`config.mk`:
```
export PLATFORM = ihp-sg13g2
export DESIGN_NAME = mountain_car_step_seq
export DESIGN_NICKNAME = d
export VERILOG_FILES = /design/src/rtl/mountain_car_pkg.sv /design/src/rtl/mountain_car_term_check.sv /design/src/rtl/mountain_car_step_seq.sv
export SDC_FILE = /design/constraint.sdc
export NUM_CORES = 1
export LEC_CHECK = 0
export ABC_AREA = 1
export ABC_CLOCK_PERIOD_IN_PS = 6600
export BUFFER_PORTS_ARGS = -buffer_cell sg13g2_buf_2
export CORE_MARGIN = 20
export CORE_UTILIZATION = 40
export CTS_CLUSTER_SIZE = 4
export DETAILED_ROUTE_END_ITERATION = 12
export PLACE_DENSITY = 0.73
export SYNTH_ARGS = -nofsm -noshare
export SYNTH_HDL_FRONTEND = slang
export SYNTH_SLANG_ARGS = --single-unit
```
`constraint.sdc`:
```
create_clock -name i_clk -period 6.6 [get_ports i_clk]
set_input_delay 1.32 -clock i_clk [delete_from_list [all_inputs] [get_ports i_clk]]
set_output_delay 1.32 -clock i_clk [all_outputs]
set_load 0.02 [all_outputs]
```
`src/rtl/mountain_car_pkg.sv`:
```
// rtl/mountain_car_pkg.sv - MountainCar float32 constants and sequencer state encoding
package mountain_car_pkg;

  localparam logic [31:0] MIN_P        = 32'hbf99999a;
  localparam logic [31:0] MAX_P        = 32'h3f19999a;
  localparam logic [31:0] GOAL_P       = 32'h3f000000;
  localparam logic [31:0] REWARD_STEP  = 32'hbf800000;
  localparam logic [31:0] FLT_ZERO     = 32'h00000000;
  localparam logic [31:0] FLT_NEG_ZERO = 32'h80000000;

  typedef enum logic [2:0] {
    ST_IDLE,
    ST_VEL_REQ,
    ST_VEL_WAIT,
    ST_POS_REQ,
    ST_POS_WAIT,
    ST_FIX,
    ST_OUT,
    ST_OUT_RST
  } state_e;

endpackage

```
`src/rtl/mountain_car_term_check.sv`:
```
// rtl/mountain_car_term_check.sv - combinational goal/truncation evaluation
module mountain_car_term_check
  import mountain_car_pkg::*;
#(
  parameter int POS_WL    = 32,
  parameter int VEL_WL    = 32,
  parameter int STEP_WL   = 8,
  parameter int MAX_STEPS = 200
) (
  input  logic [POS_WL-1:0]  pos_i,
  input  logic [VEL_WL-1:0]  vel_i,
  input  logic [STEP_WL-1:0] count_i,
  output logic               done_o,
  output logic               trunc_o
);

  logic pos_at_goal;
  logic vel_non_neg;

  // Positive floats order like unsigned integers, so a magnitude compare suffices.
  assign pos_at_goal = !pos_i[POS_WL-1] && (pos_i[POS_WL-2:0] >= GOAL_P[POS_WL-2:0]);
  assign vel_non_neg = !vel_i[VEL_WL-1] || (vel_i == FLT_NEG_ZERO[VEL_WL-1:0]);

  assign done_o  = pos_at_goal && vel_non_neg;
  assign trunc_o = (count_i >= STEP_WL'(MAX_STEPS)) && !done_o;

endmodule

```
`src/rtl/mountain_car_step_seq.sv`:
```
// rtl/mountain_car_step_seq.sv - MountainCar episode/step sequencer driving velocity and position units
module mountain_car_step_seq
  import mountain_car_pkg::*;
#(
  parameter int VEL_WL    = 32,
  parameter int POS_WL    = 32,
  parameter int ACT_WL    = 2,
  parameter int STEP_WL   = 8,
  parameter int MAX_STEPS = 200
) (
  input  logic              i_clk,
  input  logic              i_rst,
  input  logic              i_step_valid,
  input  logic [ACT_WL-1:0] i_action,
  input  logic              i_env_rst_valid,
  input  logic [POS_WL-1:0] i_init_pos,
  output logic              o_ready,
  output logic              o_vel_ena,
  output logic [ACT_WL-1:0] o_vel_action,
  output logic [POS_WL-1:0] o_vel_pos,
  output logic [VEL_WL-1:0] o_vel_vel,
  input  logic              i_vel_valid,
  input  logic [VEL_WL-1:0] i_vel,
  output logic              o_pos_ena,
  output logic [POS_WL-1:0] o_pos_pos,
  output logic [VEL_WL-1:0] o_pos_vel,
  input  logic              i_pos_valid,
  input  logic [POS_WL-1:0] i_pos,
  output logic              o_obs_valid,
  output logic [POS_WL-1:0] o_pos,
  output logic [VEL_WL-1:0] o_vel,
  output logic [31:0]       o_reward,
  output logic              o_done,
  output logic              o_trunc
);

  state_e               state_q;
  logic [POS_WL-1:0]    pos_q, pnew_q, opos_q;
  logic [VEL_WL-1:0]    vel_q, vnew_q, ovel_q;
  logic [ACT_WL-1:0]    act_q;
  logic [STEP_WL-1:0]   cnt_q;
  logic                 vel_ena_q, pos_ena_q, obs_q, done_q, trunc_q;
  logic [31:0]          reward_q;
  logic [VEL_WL-1:0]    vfix_d;
  logic                 term_done, term_trunc;

  // Landing on the left wall while still moving left kills the velocity.
  assign vfix_d = ((pnew_q == MIN_P[POS_WL-1:0]) && vnew_q[VEL_WL-1]) ? '0 : vnew_q;

  mountain_car_term_check #(
    .POS_WL    (POS_WL),
    .VEL_WL    (VEL_WL),
    .STEP_WL   (STEP_WL),
    .MAX_STEPS (MAX_STEPS)
  ) u_term (
    .pos_i   (pos_q),
    .vel_i   (vel_q),
    .count_i (cnt_q),
    .done_o  (term_done),
    .trunc_o (term_trunc)
  );

  always_ff @(posedge i_clk or posedge i_rst) begin
    if (i_rst) begin
      state_q   <= ST_IDLE;
      pos_q     <= '0;
      vel_q     <= '0;
      pnew_q    <= '0;
      vnew_q    <= '0;
      act_q     <= '0;
      cnt_q     <= '0;
      vel_ena_q <= 1'b0;
      pos_ena_q <= 1'b0;
      obs_q     <= 1'b0;
      opos_q    <= '0;
      ovel_q    <= '0;
      reward_q  <= FLT_ZERO;
      done_q    <= 1'b0;
      trunc_q   <= 1'b0;
    end else begin
      vel_ena_q <= 1'b0;
      pos_ena_q <= 1'b0;
      obs_q     <= 1'b0;
      case (state_q)
        ST_IDLE: begin
          if (i_env_rst_valid) begin
            pos_q   <= i_init_pos;
            vel_q   <= '0;
            cnt_q   <= '0;
            done_q  <= 1'b0;
            trunc_q <= 1'b0;
            state_q <= ST_OUT_RST;
          end else if (i_step_valid) begin
            act_q     <= i_action;
            vel_ena_q <= 1'b1;
            state_q   <= ST_VEL_REQ;
          end
        end
        ST_VEL_REQ:  state_q <= ST_VEL_WAIT;
        ST_VEL_WAIT: begin
          if (i_vel_valid) begin
            vnew_q    <= i_vel;
            pos_ena_q <= 1'b1;
            state_q   <= ST_POS_REQ;
          end
        end
        ST_POS_REQ:  state_q <= ST_POS_WAIT;
        ST_POS_WAIT: begin
          if (i_pos_valid) begin
            pnew_q  <= i_pos;
            state_q <= ST_FIX;
          end
        end
        ST_FIX: begin
          pos_q   <= pnew_q;
          vel_q   <= vfix_d;
          vnew_q  <= vfix_d;
          cnt_q   <= (&cnt_q) ? cnt_q : cnt_q + 1'b1;
          state_q <= ST_OUT;
        end
        ST_OUT: begin
          obs_q    <= 1'b1;
          opos_q   <= pos_q;
          ovel_q   <= vel_q;
          reward_q <= REWARD_STEP;
          done_q   <= term_done;
          trunc_q  <= term_trunc;
          state_q  <= ST_IDLE;
        end
        ST_OUT_RST: begin
          obs_q    <= 1'b1;
          opos_q   <= pos_q;
          ovel_q   <= '0;
          reward_q <= FLT_ZERO;
          done_q   <= 1'b0;
          trunc_q  <= 1'b0;
          state_q  <= ST_IDLE;
        end
        default: state_q <= ST_IDLE;
      endcase
    end
  end

  assign o_ready      = (state_q == ST_IDLE);
  assign o_vel_ena    = vel_ena_q;
  assign o_vel_action = act_q;
  assign o_vel_pos    = pos_q;
  assign o_vel_vel    = vel_q;
  assign o_pos_ena    = pos_ena_q;
  assign o_pos_pos    = pos_q;
  assign o_pos_vel    = vnew_q;
  assign o_obs_valid  = obs_q;
  assign o_pos        = opos_q;
  assign o_vel        = ovel_q;
  assign o_reward     = reward_q;
  assign o_done       = done_q;
  assign o_trunc      = trunc_q;

endmodule
```
==> flow_metrics.env, run 1 <==
export IMPL_grt_usage_pct=9.118
export IMPL_fp_dieArea_um2=60520
export IMPL_highest_layer="Metal4"
export IMPL_dieHeight_um=246.0
export IMPL_hold_buffers=0
export IMPL_final_antenna_net_count=0
export IMPL_fp_row_count=53
export IMPL_drt_pass1_iter_count=4
export IMPL_yosysMostFrequentCell="dfrbpq_1"
export IMPL_ys_ff_latch=211
export IMPL_period_share_pct=41.99
export IMPL_yosys_warnings=1
export IMPL_tightest_slew_ns=0.4389
export IMPL_numPortBuffers=311
export IMPL_insertion_delay_ns=0.32
export IMPL_r2r_start="pnew_q[29]"
export IMPL_hold_viol=0
export IMPL_dp_hpwl_mm=34.52
export IMPL_postSynthAreaPerCell_um2=17.45
export IMPL_fill_cells=2209
export IMPL_clk_pin_slew_ns=0.02
export IMPL_layout_nets=1463
export IMPL_fin_crit_ns=2.772
export IMPL_arrival_ns=2.91
export IMPL_setup_viol=0
export IMPL_cts_repair_resized=0
export IMPL_syn_area_um2=16980
export IMPL_final_cells=1361
export IMPL_wirelength_mm=42.82
export IMPL_cp_startpoint="i_rst"
export IMPL_yosysSeqAreaShare_pct=60.89
export IMPL_vias=7805
export IMPL_yosys_top_cells_count="211 x dfrbpq_1, 143 x nand2_1, 130 x o21ai_1, 83 x inv_1, 78 x a21oi_1"
export IMPL_dpl_cell_count=1295
export IMPL_synthCells=973
export IMPL_worstPathRequired_ns=6.74
export IMPL_start_util_pct=41.25
export IMPL_power_density_nw_per_um2=285.9
export IMPL_cp_max_fo=8
export IMPL_yosysTopAreaCellShare_pct=60.89
export IMPL_grt_antenna_before_repair=0
export IMPL_tritoncts="built"
export IMPL_cts_buffers=62
export IMPL_grt_pass1_wl_mm=63.27
export IMPL_clock_tree_buffer_depth=3
export IMPL_worstHoldStart="o_vel[5]"
export IMPL_drtIter0Drc=461
export IMPL_clock_sinks=211
export IMPL_crit_type="input port to async pin"
export IMPL_taps=0
export IMPL_rsz0062_at_grt="false"
export IMPL_core_um2=41160
export IMPL_drcViolationCount=0
export IMPL_io_pins=336
export IMPL_drive_above_1_share_pct=29.10
export IMPL_total_leakage_power_nw=1357
export IMPL_vias_per_cell=5.735
export IMPL_wl_metal3_mm=18.20
export IMPL_fin_skew_ns=0.008062
export IMPL_seq_area_um2=10340
export IMPL_endpoint_kind="async pin"
export IMPL_gp_congestion=0.6129
export IMPL_slew_headroom_pct=82.49
export IMPL_die_w_um=246.0
export IMPL_slew_violations=0
export IMPL_status="complete, no violations"
export IMPL_wl_metal2_mm=23.58
export IMPL_synth_area_leaders="dfrbpq_1 61%, o21ai_1 6.9%, nand2_1 6.1%"
export IMPL_critPathLaunchType="input port"
export IMPL_drv_fanout=0
export IMPL_antenna_cells_inserted=0
export IMPL_cap_violations=0
export IMPL_overflow=0
export IMPL_grt_pass1_vias=8289
export IMPL_h_tree_depth=3
export IMPL_ys_types=29
export IMPL_clockRootBuffer="buf_8"
export IMPL_syn2layout_area_growth_pct=31.74
export IMPL_hp_class="register to register"
export IMPL_dr_wl_metal4_mm=1.037
export IMPL_multi_input_area_um2=5011
export IMPL_vdd_ir_drop_max_mv=4.016
export IMPL_ys_flop_type="dfrbpq_1"
export IMPL_postCtsSetupRepairBufs=0
export IMPL_fin_setup_tns_ns=0
export IMPL_yosys_area_top_type="dfrbpq_1"
export IMPL_wl_per_cell_um=31.46
export IMPL_grt_max_degree=9
export IMPL_fmax_mhz=360.8
-- logic make-up (layout without fill, tap and decap cells) --
group	count (synthesis)	count (layout)	share of synthesized area, %
compound gates	243	243	13.43
buf+inv	204	569	9.555
flops	211	211	60.89
mux	24	24	2.565
other cells	1	24	0.04275
simple gates	290	290	13.52
-- power by group --
group | switching, W | internal [W]
sequential | 0.000255 | 0.00256
combinational | 0.00111 | 0.000658
clock | 0.000492 | 0.00132
-- layout make-up --
| type | instances | area share (%) |
|---|---|---|
| Tie cell | 24 | 0.7788 |
| Clock inverter | 1 | 0.02434 |
| Inverter | 90 | 2.344 |
| Multi-Input combinational cell | 557 | 22.41 |
| Clock buffer | 65 | 12.31 |
| Timing Repair Buffer | 413 | 15.92 |
| Sequential cell | 211 | 46.22 |
-- per-stage QoR --
stage / utilization, % / hold WS, ns / area (um^2) / setup slack (ns) / power (W)
4_1_cts: 54.34 / 0.2873 / 22370 / 3.781 / 0.006419
2_1_floorplan: - / 0.2767 / 17140 / 1.498 / 0.003928
5_1_grt: 54.34 / 0.2975 / 22370 / 3.660 / 0.006670
6_report: 54.34 / 0.2844 / 22370 / 3.828 / 0.006394
3_3_place_gp: 47.64 / 0.2771 / 19610 / 3.535 / 0.004535
3_5_place_dp: 47.64 / 0.2802 / 19610 / 3.456 / 0.004590
-- flip-flops by register name (all words and copies together) (netlist names), 2 cells and up --
register,count
cnt_q,8
o_pos_pos,32
o_vel_action,2
o_pos_vel,32
o_pos,32
o_vel_vel,32
o_vel,32
pnew_q,32
state_q,3
-- critical path, stage by stage --
cell   delay [ns]
buf_2        0.06
inv_1        0.09
buf_1        0.19
buf_1        0.20
buf_1        0.21
buf_1        0.19
buf_1        0.21
buf_1        0.20
buf_1        0.24
-- layer usage --
| layer | GRT usage [%] | vias to the layer above |
|---|---|---|
| Metal5 | 0 | - |
| Metal4 | 0.09327 | 0 |
| Metal3 | 13.85 | 135 |
| Metal2 | 23.58 | 3603 |
| Metal1 | - | 4067 |
-- path summary, 6_finish.rpt --
check | depth (start not counted) | end | slack (ns)
max | 9 | o_vel_action[1] | 3.83
min | 2 | o_vel[5] | 0.28
max reg2reg | 10 | o_pos_vel[7] | 4.86
min reg2reg | 2 | o_vel[5] | 0.28
max in group i_clk | 9 | o_pos_pos[28] | 4.31
min in group asynchronous | 2 | o_vel_vel[11] | 1.28
-- cells in the final DEF, fill, tap and decap left out, drive strengths merged, types with 30 or more instances in the layout --
cell / Yosys / routed
a21oi: 78 / 78
nor2b: 36 / 36
dfrbpq: 211 / 211
buf: 114 / 478
nand2: 147 / 147
nor2: 70 / 70
inv: 90 / 91
a22oi: 30 / 30
o21ai: 130 / 130
Power figures use the tool's default switching activity.
==> inputs of run 2 (changes only) <==
Settings changed: ABC_CLOCK_PERIOD_IN_PS 6600 to 2500, PLACE_DENSITY 0.73 to 0.76.
Clock period 6.6 ns to 2.5 ns, I/O delays scaled along.
==> flow_metrics.env, run 2 (synthesis gave the netlist of run 1 again) <==
export IMPL_status="complete, no violations"
export IMPL_final_antenna_net_count=0
export IMPL_syn2layout_area_growth_pct=32.05
export IMPL_gp_congestion=0.6158
export IMPL_worstPathRequired_ns=2.70
export IMPL_post_route_cell_area_um2=22420
export IMPL_cts_repair_resized=0
export IMPL_crit_type="register to register"
export IMPL_power_density_nw_per_um2=753.0
export IMPL_tightest_slew_ns=0.4793
export IMPL_grt_pass1_vias=8225
export IMPL_fp_row_count=53
export IMPL_setup_viol=0
export IMPL_hold_viol=0
export IMPL_hold_buffers=0
export IMPL_cts_buffers=62
export IMPL_vdd_ir_drop_max_mv=11.59
export IMPL_total_leakage_power_nw=1357
export IMPL_tritoncts="built"
export IMPL_dieHeight_um=246.0
export IMPL_dp_hpwl_mm=34.92
export IMPL_clockRootBuffer="buf_8"
export IMPL_hp_class="register to register"
export IMPL_critPathSlowestCell="nand3_1"
export IMPL_overflow=0
export IMPL_slew_headroom_pct=80.89
export IMPL_fp_dieArea_um2=60520
export IMPL_wl_metal2_mm=23.56
export IMPL_drcViolationCount=0
export IMPL_taps=0
export IMPL_layout_commonest_cell="buf_2"
export IMPL_clk_pin_slew_ns=0.02
export IMPL_critPathLaunchType="register"
export IMPL_antenna_cells_inserted=0
export IMPL_wl_per_cell_um=31.74
export IMPL_cp_max_fo=8
export IMPL_start_util_pct=41.25
export IMPL_vias=7850
export IMPL_clock_sinks=211
export IMPL_fin_skew_ns=0.005018
export IMPL_dr_wl_metal4_mm=1.426
export IMPL_slew_violations=0
export IMPL_grt_antenna_before_repair=0
export IMPL_drv_fanout=0
export IMPL_fmax_mhz=607.9
export IMPL_dpl_cell_area_um2=19660
export IMPL_drt_pass1_iter_count=5
export IMPL_wl_metal3_mm=18.39
export IMPL_fin_crit_ns=1.645
export IMPL_path_cells="nand2_1 > nor2_1 > nand2b_1 > nor2_1 > nand3_1 > buf_1 > buf_1 > nand2_1 > a21oi_1"
export IMPL_rsz0062_at_grt="false"
export IMPL_period_share_pct=65.80
export IMPL_vias_per_cell=5.743
export IMPL_drtIter0Drc=447
export IMPL_wirelength_mm=43.38
export IMPL_numPortBuffers=311
export IMPL_layout_nets=1469
export IMPL_insertion_delay_ns=0.32
export IMPL_postCtsSetupRepairBufs=0
export IMPL_endpoint_kind="register"
export IMPL_die_w_um=246.0
export IMPL_highest_layer="Metal5"
export IMPL_grt_max_degree=9
export IMPL_drive_above_1_share_pct=29.19
export IMPL_arrival_ns=1.84
export IMPL_fin_setup_tns_ns=0
export IMPL_clock_tree_buffer_depth=3
export IMPL_fill_cells=2184
export IMPL_grt_pass1_wl_mm=63.58
export IMPL_core_um2=41160
export IMPL_final_cell_mix="313 x buf_2, 211 x dfrbpq_1, 143 x nand2_1, 130 x o21ai_1, 106 x buf_1"
export IMPL_grt_usage_pct=9.251
export IMPL_io_pins=336
export IMPL_cpPeakStageDelay_ns=0.42
export IMPL_cap_violations=0
export IMPL_h_tree_depth=3
==> run 2: cell count changes in the layout (fill, tap and decap cells not counted), sizes merged <==
cell	previous run	this run
buf	478	484
==> run 2: cell type report <==
| class | instances | area [um^2] | share of cell area, % |
|---|---|---|---|
| Clock inverter | 1 | 5.443 | 0.02428 |
| Clock buffer | 65 | 2752 | 12.28 |
| Sequential cell | 211 | 10340 | 46.11 |
| Timing Repair Buffer | 419 | 3609 | 16.10 |
| Multi-Input combinational cell | 557 | 5011 | 22.35 |
| Inverter | 90 | 529.8 | 2.363 |
| Tie cell | 24 | 174.2 | 0.7770 |
==> run 2: path summary, 6_finish.rpt <==
path                             from            end  slack [ns]  cells past startpoint
max                        pnew_q[28]  o_pos_vel[14]        0.86                      9
min                          o_pos[1]       o_pos[1]        0.29                      2
max reg2reg                pnew_q[28]  o_pos_vel[14]        0.86                      9
min reg2reg                  o_pos[1]       o_pos[1]        0.29                      2
max in group asynchronous       i_rst  o_vel_vel[21]        1.33                      5
min in group asynchronous       i_rst     pnew_q[26]        0.42                      2
==> run 2: worst max-delay path: cells and delay by family (launching register included) <==
kind	cells	cell delay, ns
compound gates	1	0.07
buf+inv	2	0.40
flops	1	0.20
simple gates	6	0.85
==> run 2: layer usage <==
layer | GRT usage (%) | up-vias
Metal4 | 0.4448 | 4
Metal5 | 0 | -
Metal2 | 23.66 | 3611
Metal3 | 13.98 | 163
Metal1 | - | 4072
==> run 2: where the power goes <==
part           internal [W]  total (W)  switching, W
clock network       0.00348    0.00477       0.00129
logic               0.00175    0.00469       0.00294
registers           0.00675    0.00741      0.000663
total                0.0120     0.0169       0.00490
==> run 2: through the flow <==
stage          setup WS [ns]  utilization [%]  cells  power, W  hold slack, ns
6_report              0.8550            54.47   1367   0.01688          0.2872
4_1_cts               0.8024            54.47   1367   0.01695          0.2895
3_5_place_dp          0.7941            47.77   1301   0.01213          0.2814
5_1_grt               0.6301            54.47   1367   0.01762          0.3036
2_1_floorplan         0.8655                -    996   0.01031          0.2767
3_3_place_gp          0.8470            47.77   1301   0.01200          0.2778
